===== src/rtl/bike_light_mode_ctrl_pkg.sv =====
// Mode encodings shared by the bike light sequencer, lamp driver and benches.
package bike_light_pkg;

    typedef enum logic [1:0] {
        MODE_OFF        = 2'd0,
        MODE_STEADY     = 2'd1,
        MODE_BLINK_SLOW = 2'd2,
        MODE_BLINK_FAST = 2'd3
    } mode_t;

    function automatic mode_t next_mode(input mode_t m);
        case (m)
            MODE_OFF:        return MODE_STEADY;
            MODE_STEADY:     return MODE_BLINK_SLOW;
            MODE_BLINK_SLOW: return MODE_BLINK_FAST;
            default:         return MODE_OFF;
        endcase
    endfunction

    function automatic logic is_blink(input mode_t m);
        return (m == MODE_BLINK_SLOW) || (m == MODE_BLINK_FAST);
    endfunction

endpackage


===== src/rtl/bike_light_mode_ctrl_if.sv =====
// Board-side pins of the bike light: raw switches in, lamp drive and status out.
interface bike_light_mode_ctrl_if;
    import bike_light_pkg::*;

    logic  btn;
    logic  brake;
    logic  out;
    mode_t mode;
    logic  held;

    modport master (output btn, brake, input out, mode, held);
    modport slave  (input btn, brake, output out, mode, held);
endinterface


===== src/rtl/bike_light_mode_ctrl_btn_debounce.sv =====
// Two-flop synchroniser followed by a stability counter; held flips only after
// the synchronised input has differed from it for DEBOUNCE_CYCLES cycles.
module btn_debounce #(
    parameter int DEBOUNCE_CYCLES = 1_000_000
) (
    input  logic clk,
    input  logic reset,
    input  logic btn_i,
    output logic held_o
);
    localparam int CW = $clog2(DEBOUNCE_CYCLES + 1);
    localparam logic [CW-1:0] CNT_MAX = CW'(DEBOUNCE_CYCLES);

    logic          sync1_q, sync2_q;
    logic          held_q, held_d;
    logic [CW-1:0] cnt_q, cnt_d;

    always_comb begin
        cnt_d  = '0;
        held_d = held_q;
        if (sync2_q != held_q) begin
            if (cnt_q == CNT_MAX - 1'b1) begin
                held_d = ~held_q;
            end else begin
                cnt_d = cnt_q + 1'b1;
            end
        end
    end

    always_ff @(posedge clk) begin
        if (reset) begin
            sync1_q <= 1'b0;
            sync2_q <= 1'b0;
            held_q  <= 1'b0;
            cnt_q   <= '0;
        end else begin
            sync1_q <= btn_i;
            sync2_q <= sync1_q;
            held_q  <= held_d;
            cnt_q   <= cnt_d;
        end
    end

    assign held_o = held_q;
endmodule


===== src/rtl/bike_light_mode_ctrl.sv =====
// Bike light sequencer. Modes: OFF lamp dark | STEADY lamp on | BLINK_SLOW/FAST
// lamp follows blink phase. Short press advances, long press forces OFF, brake lights lamp.
module bike_light_mode_ctrl
    import bike_light_pkg::*;
#(
    parameter int DEBOUNCE_CYCLES = 1_000_000,
    parameter int LONG_PRESS      = 200_000_000,
    parameter int SLOW_HALF       = 25_000_000,
    parameter int FAST_HALF       = 6_250_000
) (
    input logic                   clk,
    input logic                   reset,
    bike_light_mode_ctrl_if.slave bus
);
    localparam int HW = $clog2(LONG_PRESS + 1);
    localparam int BW = $clog2(SLOW_HALF + 1);
    localparam logic [HW-1:0] HOLD_MAX = HW'(LONG_PRESS);
    localparam logic [BW-1:0] SLOW_MAX = BW'(SLOW_HALF - 1);
    localparam logic [BW-1:0] FAST_MAX = BW'(FAST_HALF - 1);

    logic          held;
    logic          brake_s1_q, brake_s2_q;
    logic          held_prev_q;
    logic [HW-1:0] hold_q, hold_d;
    logic          lp_latch_q, lp_latch_d;
    mode_t         mode_q, mode_d;
    logic [BW-1:0] blink_q, blink_d;
    logic          phase_q, phase_d;
    logic          out_q, out_d;
    logic          long_hit, fall;
    logic [BW-1:0] half_max;

    btn_debounce #(.DEBOUNCE_CYCLES(DEBOUNCE_CYCLES)) u_btn_debounce (
        .clk    (clk),
        .reset  (reset),
        .btn_i  (bus.btn),
        .held_o (held)
    );

    always_comb begin
        hold_d = '0;
        if (held) begin
            hold_d = (hold_q == HOLD_MAX) ? hold_q : hold_q + 1'b1;
        end
        long_hit = held && (hold_q == HOLD_MAX - 1'b1);
        fall     = held_prev_q && !held;

        mode_d     = mode_q;
        lp_latch_d = lp_latch_q;
        if (long_hit) begin
            mode_d     = MODE_OFF;
            lp_latch_d = 1'b1;
        end else if (fall) begin
            // The release that ends a long press only re-arms short presses.
            if (lp_latch_q) begin
                lp_latch_d = 1'b0;
            end else begin
                mode_d = next_mode(mode_q);
            end
        end

        half_max = (mode_q == MODE_BLINK_FAST) ? FAST_MAX : SLOW_MAX;
        blink_d  = '0;
        phase_d  = 1'b0;
        if (mode_d != mode_q) begin
            phase_d = is_blink(mode_d);
        end else if (is_blink(mode_q)) begin
            if (blink_q == half_max) begin
                phase_d = ~phase_q;
            end else begin
                blink_d = blink_q + 1'b1;
                phase_d = phase_q;
            end
        end

        out_d = brake_s2_q || (mode_q == MODE_STEADY) || (is_blink(mode_q) && phase_q);
    end

    always_ff @(posedge clk) begin
        if (reset) begin
            brake_s1_q  <= 1'b0;
            brake_s2_q  <= 1'b0;
            held_prev_q <= 1'b0;
            hold_q      <= '0;
            lp_latch_q  <= 1'b0;
            mode_q      <= MODE_OFF;
            blink_q     <= '0;
            phase_q     <= 1'b0;
            out_q       <= 1'b0;
        end else begin
            brake_s1_q  <= bus.brake;
            brake_s2_q  <= brake_s1_q;
            held_prev_q <= held;
            hold_q      <= hold_d;
            lp_latch_q  <= lp_latch_d;
            mode_q      <= mode_d;
            blink_q     <= blink_d;
            phase_q     <= phase_d;
            out_q       <= out_d;
        end
    end

    assign bus.out  = out_q;
    assign bus.mode = mode_q;
    assign bus.held = held;
endmodule


===== src/flat_wrapper.sv =====
// flat-port wrapper written by rule: the top's interface ports become plain ports
module bike_light_mode_ctrl_flat import bike_light_pkg::*;
#(
    parameter int DEBOUNCE_CYCLES = 1_000_000,
    parameter int LONG_PRESS      = 200_000_000,
    parameter int SLOW_HALF       = 25_000_000,
    parameter int FAST_HALF       = 6_250_000
)
  (clk, reset, bus_btn, bus_brake, bus_out, bus_mode, bus_held);
  bike_light_mode_ctrl_if bus_i ();
  input logic clk;
  input logic reset;
  input wire logic [$bits(bus_i.btn)-1:0] bus_btn;
  input wire logic [$bits(bus_i.brake)-1:0] bus_brake;
  output wire logic [$bits(bus_i.out)-1:0] bus_out;
  output wire logic [$bits(bus_i.mode)-1:0] bus_mode;
  output wire logic [$bits(bus_i.held)-1:0] bus_held;
  assign bus_i.btn = bus_btn;
  assign bus_i.brake = bus_brake;
  assign bus_out = bus_i.out;
  assign bus_mode = bus_i.mode;
  assign bus_held = bus_i.held;
  bike_light_mode_ctrl #(.DEBOUNCE_CYCLES(DEBOUNCE_CYCLES), .LONG_PRESS(LONG_PRESS), .SLOW_HALF(SLOW_HALF), .FAST_HALF(FAST_HALF)) u_core (.clk(clk), .reset(reset), .bus(bus_i));
endmodule

===== config.mk =====
export PLATFORM = asap7
export DESIGN_NAME = bike_light_mode_ctrl_flat
export DESIGN_NICKNAME = d
export VERILOG_FILES = /design/src/rtl/bike_light_mode_ctrl_pkg.sv /design/src/rtl/bike_light_mode_ctrl_if.sv /design/src/rtl/bike_light_mode_ctrl_btn_debounce.sv /design/src/rtl/bike_light_mode_ctrl.sv /design/src/flat_wrapper.sv
export SDC_FILE = /design/constraint.sdc
export NUM_CORES = 1
export LEC_CHECK = 0
export BUFFER_PORTS_ARGS = -buffer_cell BUFx2_ASAP7_75t_R
export CORE_MARGIN = 1.5
export CORE_UTILIZATION = 66
export CORNER = WC
export DETAILED_ROUTE_END_ITERATION = 8
export GPL_TIMING_DRIVEN = 0
export PLACE_DENSITY = 0.86
export SYNTH_ARGS = -nofsm -noshare
export SYNTH_HDL_FRONTEND = slang
export SYNTH_SLANG_ARGS = --single-unit
export TNS_END_PERCENT = 30

===== constraint.sdc =====
# times in ps, capacitances in fF
create_clock -name clk -period 930 [get_ports clk]
set_input_delay 46.5 -clock clk [delete_from_list [all_inputs] [get_ports clk]]
set_output_delay 46.5 -clock clk [all_outputs]
set_load 10 [all_outputs]

Word level (Yosys, flattened, before mapping)
Index checks and enable logic that the tools add are counted.

Register bits: 84. Memories: 0. Input port bits: 4. Bits in read-only memories: 0. RAM bits: 0. Bits in latches: 0.

Magnitude comparators: 0. Muxes and demuxes: 10. Equal/unequal tests: 12. Reductions and logical operators: 14. $add $sub $neg: 3. Bitwise logic cells: 4. Shift operators: 0. Multiply operators: 0. Div/mod/pow operators: 0.

Operator list (number): $eq A28 B28 Y1 const B (2); $add A28 B1 Y28 const B (1); $add A25 B1 Y25 const B (1); $eq A25 B25 Y1 (1); $mux W25 (1); $add A20 B1 Y20 const B (1); $eq A20 B20 Y1 const B (1); $eq A2 B2 Y1 const B (4); $mux W2 (3); $pmux W2 S3 (1); $mux W1 (5); $logic_or A1 B1 Y1 (4); $not A1 Y1 (4); $reduce_or A4 Y1 (1); $logic_and A1 B1 Y1 (3); $ne A3 B2 Y1 const B (1); $reduce_or A3 Y1 (1); $eq A2 B1 Y1 const B (1); $logic_not A2 Y1 (1); $ne A2 B2 Y1 (1); $reduce_and A2 Y1 (1); $reduce_bool A2 Y1 (1); $reduce_or A2 Y1 (1); $logic_not A1 Y1 (1); $ne A1 B1 Y1 (1).

Logic depth before layout (Yosys ltp)
Gate-level depths: netlist of run 1.

Word-level depth: 8. Gate-level depth with buffers: 8. Gate-level depth less buffers: 6.

Modules after synthesis
A second synthesis of run 1 with hierarchy kept.

Cells, all modules: 402. Area total of the unflattened synthesis: 56.643 um2.

Modules (own cells, without submodules): bike_light_mode_ctrl (seq. area each 17.788 um2, cells an instance 290, instances 1, area an instance 39.833 um2); btn_debounce (seq. area each 6.707 um2, cells an instance 112, instances 1, area an instance 16.811 um2).

Least setup slack after synthesis of run 1
No wires, ideal clock.

Path type: reg-to-reg. Start: register u_core.blink_q[4]. End: register u_core.blink_q[24]. Path buffers: 1. Data arrival time: 522.3 ps. Path slack: 379.5 ps. Stages on the path, launching flop included: 8. Period minus slack after synthesis: 550.5 ps. Cell sequence: DFFHQNx1 OR5x1 OR4x1 BUFx3 OR3x1 OR5x1 XOR2x2 AND2x2.

Longest elaborated chain between the ends: 2. Elaborated cells on any way between the ends: 3. Classes of those cells: 1 x add/sub; 1 x eq/ne; 1 x reduce/logical.

Ends and longest elaborated chain: start, declared (RTL line bike_light_mode_ctrl.sv:27) `logic [BW-1:0] blink_q, blink_d;`; start signal, assigned (RTL line bike_light_mode_ctrl.sv:97) `blink_q <= blink_d;`; parallel branches: the longest is 2 deep, another holds $add A25 B1 Y25.

Several ways; the timed one is not identified. A chain may end at the register's enable or synchronous reset.

Worst setup path in the final report of run 1
Same ends and word-level chain as after synthesis.

==> results of run 1 <==
[power by group through the flow]
stage / Sequential [mW] / Clock (mW) / Combinational (mW)
final: 0.0841 / 0.0428 / 0.00205
after CTS: 0.0841 / 0.0433 / 0.00203
after floorplan: 0.0877 / 0 / 0.00139
after global placement: 0.0877 / 0 / 0.00162
after global routing: 0.0842 / 0.0457 / 0.00212
after detailed placement: 0.0877 / 0 / 0.00164
[registers in the layout, summed over array words and instances (netlist names), 2 cells and up]
register / cells
u_core.blink_q: 25
u_core.bus.mode: 2
u_core.hold_q: 28
u_core.u_btn_debounce.cnt_q: 20
[through the flow]
stage	hold WS, ps	worst slack [ps]	instances
2_1_floorplan	56.1	380	390
3_3_place_gp	71.0	359	460
3_5_place_dp	72.3	351	460
4_1_cts	12.0	339	483
5_1_grt	4.19	324	483
6_report	12.9	333	483
[cells by family after synthesis]
| family | count (synthesis) | synth area share, % |
|---|---|---|
| buffers and inverters | 35 | 3.56 |
| XOR/XNOR | 15 | 4.58 |
| AO/OA/AOI/OAI | 23 | 5.16 |
| AND/OR/NAND/NOR | 233 | 40.3 |
| flip-flops | 84 | 46.4 |
[metal layers]
metal | global-route usage [%] | part of all wire [%]
M3 | 13.6 | 49
M2 | 15.7 | 43
M7 | 0 | 0
M4 | 2.78 | 6.8
M6 | 0 | 0
M5 | 1.74 | 1.4
[cell type report]
class	count	area share, %
clock inverter	5	0.742
clock buffer	11	1.64
sequential	84	43.0
timing repair buffer	13	1.66
inverter	24	1.84
tap	64	3.27
buffer	11	1.46
multi-input combinational	271	46.4
[tightest hold or removal path, stage by stage]
cell and delay (ps):
BUFx2 23, BUFx2 26, BUFx2 26, AND2x2 27
[layout by cell type, fill, tap and decap left out, types with 2 or more instances in the layout]
cell type  Yosys  final
AND3x1        61     61
OR5x1          6      6
OR2x2         17     17
OA211x2        4      4
AND2x2        15     15
INVx5          0      2
AOI21x1        3      3
OAI21x1       10     10
DFFHQNx1      84     84
OR2x4          2      2
OR3x1         32     32
BUFx3          2      2
OR4x1         19     19
XOR2x2         6      6
NAND2x1       55     55
OR5x2          2      2
INVx3          0      3
INVx1         24     24
AND4x1        12     12
AO21x1         3      3
BUFx2          9     32
NOR2x1         9      9
XNOR2x2        8      8
[repair_timing]
item / CTS / global route
setup buffers: 0 / 0
hold buffers: 7 / 0
endpoints found under the hold margin: 7 / 0
[worst paths after layout]
check / depth (start not counted) / endpoint / start
max: 7 / u_core.blink_q[24] / u_core.blink_q[4]
min: 4 / u_core.u_btn_debounce.sync1_q / bus_btn
max reg2reg: 7 / u_core.blink_q[24] / u_core.blink_q[4]
min reg2reg: 1 / u_core.brake_s2_q / u_core.brake_s1_q
==> impl_metrics.py, run 1 <==
metrics = {
    "outcome": {
        "status": "finished clean",
    },
    "pwr": {
        "p_sw_share_pct": 22.8,
        "p_comb_share_pct": 1.6,
        "seq_power_share_pct": 65.2,
        "switchingPower_mw": 0.0294,
        "p_leak_nw": 708,
        "max-vdd-ir-drop_mv": 0.794,
        "p_per_area_mw_per_mm2": 2260,
        "p_int_mw": 0.0988,
        "clockPowerShare_pct": 33.2,
        "total_power_mw": 0.129,
    },
    "critical_path": {
        "path_buf_inv": 1,
        "critPathSlowestCell": "DFFHQNx1",
        "end_kind": "register",
        "crit_required_ps": 1010,
        "cp_max_fo": 8,
        "worstSetupPathType": "register to register",
        "crit_arrival_ps": 677,
        "cp-start-kind": "register",
        "slowest_delay_ps": 115,
        "cp_common_cell": "OR5x1",
        "crit_chain": "OR5x1, OR4x1, BUFx3, OR3x1, OR5x1, XOR2x2, AND2x2",
        "r2r_slack_ps": 333,
        "critPathTopFamily": "simple AND/OR/NAND/NOR gates",
    },
    "routing": {
        "drc": 0,
        "wirelength_um": 740,
        "wl_per_cell_um": 1.53,
        "vias": 3289,
        "ant_nets": 0,
        "m4_wirelength_um": 50,
        "drtPass1Iterations": 4,
        "wl_m3_um": 362,
        "drt-vias-per-instance": 6.81,
        "drtIter0Drc": 47,
        "wl_m2_um": 316,
    },
    "synth": {
        "netlist_instances": 390,
        "postSynthAreaPerCell_um2": 0.135,
        "synth-seq-cells": 84,
        "synthFlopType": "DFFHQNx1",
        "synthArstFlopShare_pct": 0,
        "yosys.area.top_type_share_pct": 46.4,
        "synth_common_cells": "DFFHQNx1 (84), AND3x1 (61), NAND2x1 (55)",
        "synthesis.nets": 394,
        "yosysUniqueCellTypes": 28,
        "synth_most_common_cell": "DFFHQNx1",
        "yosysWarnings": 1,
        "synth_area_um2": 52.8,
        "yosysTopAreaCell": "DFFHQNx1",
        "synthTopCellsByArea": "DFFHQNx1 (46%), AND3x1 (10%), NAND2x1 (9.1%)",
        "yosysSeqAreaShare_pct": 46.4,
    },
    "placement": {
        "portBuffers": 6,
        "hpwl_um": 542,
        "dpl_cell_area_um2": 55.1,
        "gp_congestion": 0.523,
    },
    "grt": {
        "grt_pass1_wl_mm": 1.31,
        "grt_overflow": 0,
        "grt_max_degree": 15,
        "grt_usage_pct": 6.92,
        "grt_pass1_vias": 3160,
    },
    "clock_tree": {
        "ctsResizeCount": 0,
        "path_clk_slew_ps": 67,
        "clk_latency_ps": 103,
        "clockBufferDepth": 2,
        "cts_tree": "built",
        "root_buffer": "BUFx2",
        "numCtsBuffers": 9,
        "cts_num_sinks": 84,
        "h-tree-depth": 3,
    },
    "sta": {
        "fmax_ghz": 1.68,
        "fin_setup_tns_ps": 0,
        "min_period_ps": 597,
        "final.setup_skew_ps": 11.6,
        "hold_viol_final": 0,
        "finalCritPeriodShare_pct": 64.1,
        "drv_slew": 0,
        "rsz0062_at_grt": "false",
        "finalSetupViolations": 0,
        "worst_slew_pin_slew_ps": 108,
        "slew_headroom_pct": 66.3,
    },
    "floorplanning": {
        "core_area_um2": 77.0,
        "rows": 32,
        "start_util_pct": 68.6,
        "die_h_um": 11.9,
        "die-width_um": 11.9,
        "num_io_pins": 8,
        "die-area_um2": 143,
    },
    "job": {
        "maxCapViolCount": 0,
    },
    "hold_path": {
        "hp-class": "input port to register",
    },
    "cells_and_area": {
        "drive_gt1_share_pct": 23.6,
        "fillers": 371,
        "final_cell_area_um2": 57.0,
        "multi_input_area_um2": 26.4,
        "final_nets": 418,
        "area_delta_synth_final_pct": 7.89,
        "regArea_um2": 24.5,
        "antenna_cells": 0,
        "finish.utilization_pct": 74.0,
    },
}
(Power assumes the default switching activity.)
==> run 2, diff against run 1 <==
--- a/config.mk
+++ b/config.mk
@@ -5,13 +5,14 @@
 export SDC_FILE = /design/constraint.sdc
 export NUM_CORES = 1
 export LEC_CHECK = 0
+export ABC_AREA = 1
 export BUFFER_PORTS_ARGS = -buffer_cell BUFx2_ASAP7_75t_R
 export CORE_MARGIN = 1.5
-export CORE_UTILIZATION = 66
+export CORE_UTILIZATION = 63
 export CORNER = WC
 export DETAILED_ROUTE_END_ITERATION = 8
 export GPL_TIMING_DRIVEN = 0
-export PLACE_DENSITY = 0.86
+export PLACE_DENSITY = 0.82
 export SYNTH_ARGS = -nofsm -noshare
 export SYNTH_HDL_FRONTEND = slang
 export SYNTH_SLANG_ARGS = --single-unit
==> constraint.sdc (replaced) <==
# times in ps, capacitances in fF
create_clock -name clk -period 586 [get_ports clk]
set_input_delay 29.3 -clock clk [delete_from_list [all_inputs] [get_ports clk]]
set_output_delay 29.3 -clock clk [all_outputs]
set_load 10 [all_outputs]
==> impl_metrics.py, run 2 <==
metrics = {
    "outcome": {
        "status": "finished clean",
    },
    "placement": {
        "hpwl_um": 706,
        "gp_congestion": 0.501,
        "place_ws_ps": 132,
        "place_inst": 601,
        "dpl_cell_area_um2": 67.8,
        "portBuffers": 6,
    },
    "critical_path": {
        "critPathSlowestCell": "DFFHQNx1",
        "cp-start-kind": "register",
        "slowest_delay_ps": 114,
        "crit_chain": "NOR2x2, NAND3x2, NOR2x1, NAND3x1, NOR2x1, NAND2x1, NAND2x1, NOR2x2",
        "worstSetupPathType": "register to register",
        "end_kind": "register",
        "cp_max_fo": 7,
        "r2r_slack_ps": 122,
        "r2r-end": "u_core.blink_q[23]",
        "crit_arrival_ps": 544,
        "r2r_cells": 8,
        "critPathLaunch": "u_core.blink_q[0]",
        "reg2reg_from": "u_core.blink_q[0]",
        "crit_required_ps": 665,
    },
    "floorplanning": {
        "rows": 37,
        "num_io_pins": 8,
        "die_h_um": 13.2,
        "die-width_um": 13.2,
        "die-area_um2": 174,
        "start_util_pct": 64.3,
        "core_area_um2": 101,
    },
    "cells_and_area": {
        "final_cell_area_um2": 70.5,
        "reg_top3": "u_core.hold_q x28, u_core.blink_q x25, u_core.u_btn_debounce.cnt_q x20",
        "final_cell_mix": "NOR2x1 (84), DFFHQNx1 (84), INVx1 (74), NAND2x1 (72), AND3x1 (46)",
        "drive_gt1_share_pct": 19.7,
        "final_nets": 551,
        "top_register": "u_core.hold_q",
        "finish.utilization_pct": 69.5,
        "antenna_cells": 0,
        "fillers": 515,
        "largest_register_ffs": 28,
        "stdcell_count": 626,
        "area_delta_synth_final_pct": 8.07,
    },
    "synth": {
        "synth_comb_area_leader": "simple AND/OR/NAND/NOR gates",
        "yosys.area_share.simple_pct": 42.0,
        "yosysTopAreaCell": "DFFHQNx1",
        "synth_common_cells": "DFFHQNx1 (84), NOR2x1 (84), INVx1 (74)",
        "synthTopCellsByArea": "DFFHQNx1 (38%), NOR2x1 (11%), NAND2x1 (9.7%)",
        "yosysUniqueCellTypes": 29,
        "yosys.area.top_type_share_pct": 37.6,
        "synth_compound_area_share_pct": 8.37,
        "postSynthAreaPerCell_um2": 0.125,
        "synth_area_um2": 65.2,
        "synthesis.nets": 525,
        "synth-xor-area-share_pct": 5.66,
        "synthArstFlopShare_pct": 0,
        "synthAdderAreaFrac_pct": 0,
        "yosysWarnings": 1,
        "synthFlopType": "DFFHQNx1",
        "yosysSeqAreaShare_pct": 37.6,
        "synth-seq-cells": 84,
        "netlist_instances": 521,
    },
    "clock_tree": {
        "path_clk_slew_ps": 66,
        "numCtsBuffers": 9,
        "cts_num_sinks": 84,
        "root_buffer": "BUFx2",
        "clockBufferDepth": 2,
        "clk_latency_ps": 102,
        "post-cts-setup-buffers": 0,
        "cts_tree": "built",
        "h-tree-depth": 3,
        "ctsResizeCount": 0,
    },
    "job": {
        "maxCapViolCount": 0,
    },
    "sta": {
        "fmax_ghz": 2.15,
        "finalCritPeriodShare_pct": 79.3,
        "worst_slew_pin_slew_ps": 124,
        "hold_viol_final": 0,
        "drv_slew": 0,
        "slew_headroom_pct": 61.4,
        "rsz0062_at_grt": "false",
        "finalSetupViolations": 0,
        "final.setup_skew_ps": 12.0,
        "setup_ws_ps": 122,
        "fin_setup_tns_ps": 0,
        "min_period_ps": 464,
    },
    "hold_path": {
        "whs_path_depth": 5,
        "min_from": "reset",
        "min_to": "u_core.u_btn_debounce.cnt_q[3]",
        "hp-class": "input port to register",
    },
    "routing": {
        "vias": 3919,
        "wl_per_cell_um": 1.47,
        "ant_nets": 0,
        "drc": 0,
        "wirelength_um": 921,
        "drt-vias-per-instance": 6.26,
        "drtIter0Drc": 91,
        "drtPass1Iterations": 4,
    },
    "pwr": {
        "p_leak_nw": 807,
        "p_per_area_mw_per_mm2": 3260,
        "max-vdd-ir-drop_mv": 1.95,
    },
    "grt": {
        "grt_usage_pct": 6.98,
        "grt_overflow": 0,
        "grt_max_degree": 15,
        "grt_pass1_wl_mm": 1.67,
        "grt_pass1_vias": 3951,
    },
}
==> run 2: cell families (layout without fill, tap and decap cells) <==
family,count (synthesis),in the layout
flops,84,84
simple gates,280,280
xor+xnor,23,23
buf+inv,84,115
compound gates,50,50
==> run 2: power by group <==
part	internal (mW)	leakage (nW)	switching, mW
Sequential	0.133	211	0.000195
Clock	0.0459	35.9	0.0467
Combinational	0.00149	560	0.00167
Total	0.180	807	0.0485
==> run 2: layout make-up <==
| cell class | count | area (um2) | area share, % |
|---|---|---|---|
| Buffer | 8 | 0.773 | 1.10 |
| Clock buffer | 13 | 1.76 | 2.50 |
| Clock inverter | 3 | 0.248 | 0.352 |
| Inverter | 76 | 3.40 | 4.82 |
| Multi-Input combinational cell | 353 | 36.5 | 51.8 |
| Sequential cell | 84 | 24.5 | 34.8 |
| Tap cell | 74 | 2.16 | 3.06 |
| Timing Repair Buffer | 15 | 1.09 | 1.55 |
==> run 2: worst max-delay path: cells and delay by family, from the launching register on <==
family	cells	cell delay, ps
simple gates	8	327
flops	1	114
==> run 2: what timing repair did <==
item / 4_1_cts / 5_1_grt
hold buffers: 9 / 0
hold endpoints to repair: 7 / 0
endpoints found under the setup margin: 0 / 0
==> run 2: stage by stage <==
step / hold slack, ps / total power, mW
after floorplan: 40.3 / 0.142
final: 18.3 / 0.230
after global placement: 66.2 / 0.142
after CTS: 13.3 / 0.231
after detailed placement: 66.7 / 0.142
after global routing: 9.50 / 0.235
==> run 2: worst max path at each step <==
stage                                     to  slack [ps]  depth (start not counted)
final                     u_core.blink_q[23]         122                          8
after global routing      u_core.blink_q[23]          99                          8
after CTS                 u_core.blink_q[23]         120                          8
after detailed placement  u_core.blink_q[23]         132                          8
after global placement    u_core.blink_q[23]         135                          8
after floorplan           u_core.blink_q[24]         169                          9
==> run 2: per-layer routing <==
| layer | global-route usage (%) | vias to the layer above | share of wire (%) | routed length [um] |
|---|---|---|---|---|
| M1 | - | 1686 | - | - |
| M2 | 15.1 | 2101 | 40 | 371 |
| M3 | 15.0 | 116 | 53 | 486 |
| M4 | 1.35 | 16 | 4.9 | 45 |
| M5 | 2.24 | 0 | 2.0 | 18 |
| M6 | 0 | 0 | 0 | 0 |
| M7 | 0 | - | 0 | 0 |
==> run 3, diff against run 2 <==
--- a/config.mk
+++ b/config.mk
@@ -8,11 +8,11 @@
 export ABC_AREA = 1
 export BUFFER_PORTS_ARGS = -buffer_cell BUFx2_ASAP7_75t_R
 export CORE_MARGIN = 1.5
-export CORE_UTILIZATION = 63
+export CORE_UTILIZATION = 57
 export CORNER = WC
 export DETAILED_ROUTE_END_ITERATION = 8
 export GPL_TIMING_DRIVEN = 0
-export PLACE_DENSITY = 0.82
+export PLACE_DENSITY = 0.79
 export SYNTH_ARGS = -nofsm -noshare
 export SYNTH_HDL_FRONTEND = slang
 export SYNTH_SLANG_ARGS = --single-unit
==> constraint.sdc (replaced) <==
# times in ps, capacitances in fF
create_clock -name clk -period 410 [get_ports clk]
set_input_delay 20.5 -clock clk [delete_from_list [all_inputs] [get_ports clk]]
set_output_delay 20.5 -clock clk [all_outputs]
set_load 10 [all_outputs]
==> impl_metrics.py, run 3 (synthesized netlist as in run 2, its figures left out) <==
metrics = {
    "clock_tree": {
        "cts_num_sinks": 84,
        "path_clk_slew_ps": 41,
        "numCtsBuffers": 9,
        "root_buffer": "BUFx4",
        "clockBufferDepth": 2,
        "cts_tree": "built",
        "h-tree-depth": 3,
        "clk_latency_ps": 95,
    },
    "routing": {
        "vias": 4130,
        "drtPass1Iterations": 2,
        "wl_m3_um": 523,
        "drt-vias-per-instance": 6.16,
        "wirelength_um": 990,
        "wl_m2_um": 392,
        "m4_wirelength_um": 47,
        "wl_per_cell_um": 1.48,
        "drc": 0,
        "ant_nets": 0,
        "drtIter0Drc": 88,
    },
    "placement": {
        "hpwl_um": 689,
        "gp_congestion": 0.515,
        "portBuffers": 6,
        "place_ws_ps": -44.2,
    },
    "grt": {
        "grt_pass1_vias": 3916,
        "grt_overflow": 0,
        "grt_usage_pct": 6.47,
        "grt_max_degree": 15,
        "grt_pass1_wl_mm": 1.66,
    },
    "critical_path": {
        "crit_arrival_ps": 479,
        "crit_required_ps": 484,
        "cp-start-kind": "register",
        "worstSetupPathType": "register to register",
        "crit_chain": "NOR2x2, NAND3x2, NOR2x2, NAND3x2, BUFx6f, NOR2x1, XOR2x2, NOR2x1",
        "r2r_cells": 8,
        "r2r_slack_ps": 5,
        "slowest_delay_ps": 98,
        "cp_max_fo": 6,
        "r2r-end": "u_core.blink_q[17]",
        "critPathSlowestCell": "DFFHQNx1",
        "end_kind": "register",
        "reg2reg_from": "u_core.blink_q[0]",
    },
    "sta": {
        "final.setup_skew_ps": 6.87,
        "min_period_ps": 405,
        "setup_ws_ps": 5.14,
        "finalSetupViolations": 0,
        "worst_slew_pin_slew_ps": 125,
        "fmax_ghz": 2.47,
        "drv_slew": 0,
        "hold_viol_final": 0,
        "rsz0062_at_grt": "true",
        "fin_setup_tns_ps": 0,
        "finalCritPeriodShare_pct": 98.7,
        "finalHoldWorstSlack_ps": 25.5,
        "slew_headroom_pct": 61.0,
    },
    "cells_and_area": {
        "area_delta_synth_final_pct": 14.8,
        "final_cell_mix": "DFFHQNx1 (84), NOR2x1 (76), INVx1 (69), NAND2x1 (68), BUFx2 (53)",
        "fillers": 566,
        "largest_register_ffs": 28,
        "top_register": "u_core.hold_q",
        "final_nets": 592,
        "antenna_cells": 0,
        "final_common_cell": "DFFHQNx1",
        "drive_gt1_share_pct": 28.9,
        "reg_top3": "u_core.hold_q x28, u_core.blink_q x25, u_core.u_btn_debounce.cnt_q x20",
        "finish.utilization_pct": 66.8,
    },
    "pwr": {
        "p_leak_nw": 900,
        "p_per_area_mw_per_mm2": 4160,
        "max-vdd-ir-drop_mv": 2.23,
    },
    "hold_path": {
        "whs_path_depth": 5,
        "hp-class": "input port to register",
        "min_to": "u_core.u_btn_debounce.cnt_q[3]",
        "min_from": "reset",
    },
    "floorplanning": {
        "core_area_um2": 112,
        "rows": 39,
        "die-area_um2": 188,
        "num_io_pins": 8,
        "die_h_um": 13.7,
        "start_util_pct": 58.2,
        "die-width_um": 13.7,
    },
    "outcome": {
        "status": "finished clean",
    },
    "job": {
        "maxCapViolCount": 0,
    },
}
-- run 3: metrics by stage --
step	cells	instance area, um2	total power [mW]
6_report	670	74.8	0.311
3_5_place_dp	605	67.9	0.203
3_3_place_gp	605	67.9	0.203
4_1_cts	640	71.6	0.312
2_1_floorplan	521	65.2	0.202
5_1_grt	670	74.8	0.319
-- run 3: area by class of cell --
| type | count | area [um2] | area share [%] |
|---|---|---|---|
| multi-input combinational | 353 | 37.6 | 50.3 |
| sequential | 84 | 24.5 | 32.7 |
| timing repair buffer | 56 | 4.42 | 5.91 |
| inverter | 76 | 3.47 | 4.64 |
| tap | 78 | 2.27 | 3.04 |
| clock buffer | 11 | 1.24 | 1.66 |
| buffer | 8 | 0.875 | 1.17 |
| clock inverter | 4 | 0.394 | 0.526 |
-- run 3: critical path: cells and delay by family, from the launching register on --
kind,cells,cell delay [ps]
buffers and inverters,1,34
xor gates and xnor gates,1,47
DFF,1,98
and+or+nand+nor,6,201
-- run 3: worst max-delay path by stage --
stage,start,to,slack [ps],depth (start not counted)
6_report,u_core.blink_q[0],u_core.blink_q[17],5,8
5_1_grt,u_core.hold_q[15],u_core.blink_q[4],-12,9
4_1_cts,u_core.u_btn_debounce.cnt_q[0],u_core.u_btn_debounce.cnt_q[12],-14,8
3_5_place_dp,u_core.blink_q[0],u_core.blink_q[23],-44,8
3_3_place_gp,u_core.blink_q[0],u_core.blink_q[23],-42,8
2_1_floorplan,u_core.hold_q[0],u_core.blink_q[24],-3,9
-- run 3: where the power goes --
part | switching, mW | internal (mW)
logic | 0.00247 | 0.00231
clock network | 0.0680 | 0.0473
registers | 0.000282 | 0.190
-- run 3: layer usage --
metal | share of wire, % | global-route usage (%) | vias up
M1 | - | - | 1764
M2 | 40 | 14.3 | 2236
M3 | 53 | 13.4 | 110
M4 | 4.7 | 1.44 | 20
M5 | 2.6 | 2.29 | 0
M6 | 0 | 0 | 0
M7 | 0 | 0 | -
-- run 3: what timing repair did --
item	CTS	global route
endpoints found under the setup margin	46	51
hold endpoints to repair	7	1
setup buffers	12	27
pin swaps	8	15
gates resized for setup	7	27
hold buffers	8	1
cloned	0	2
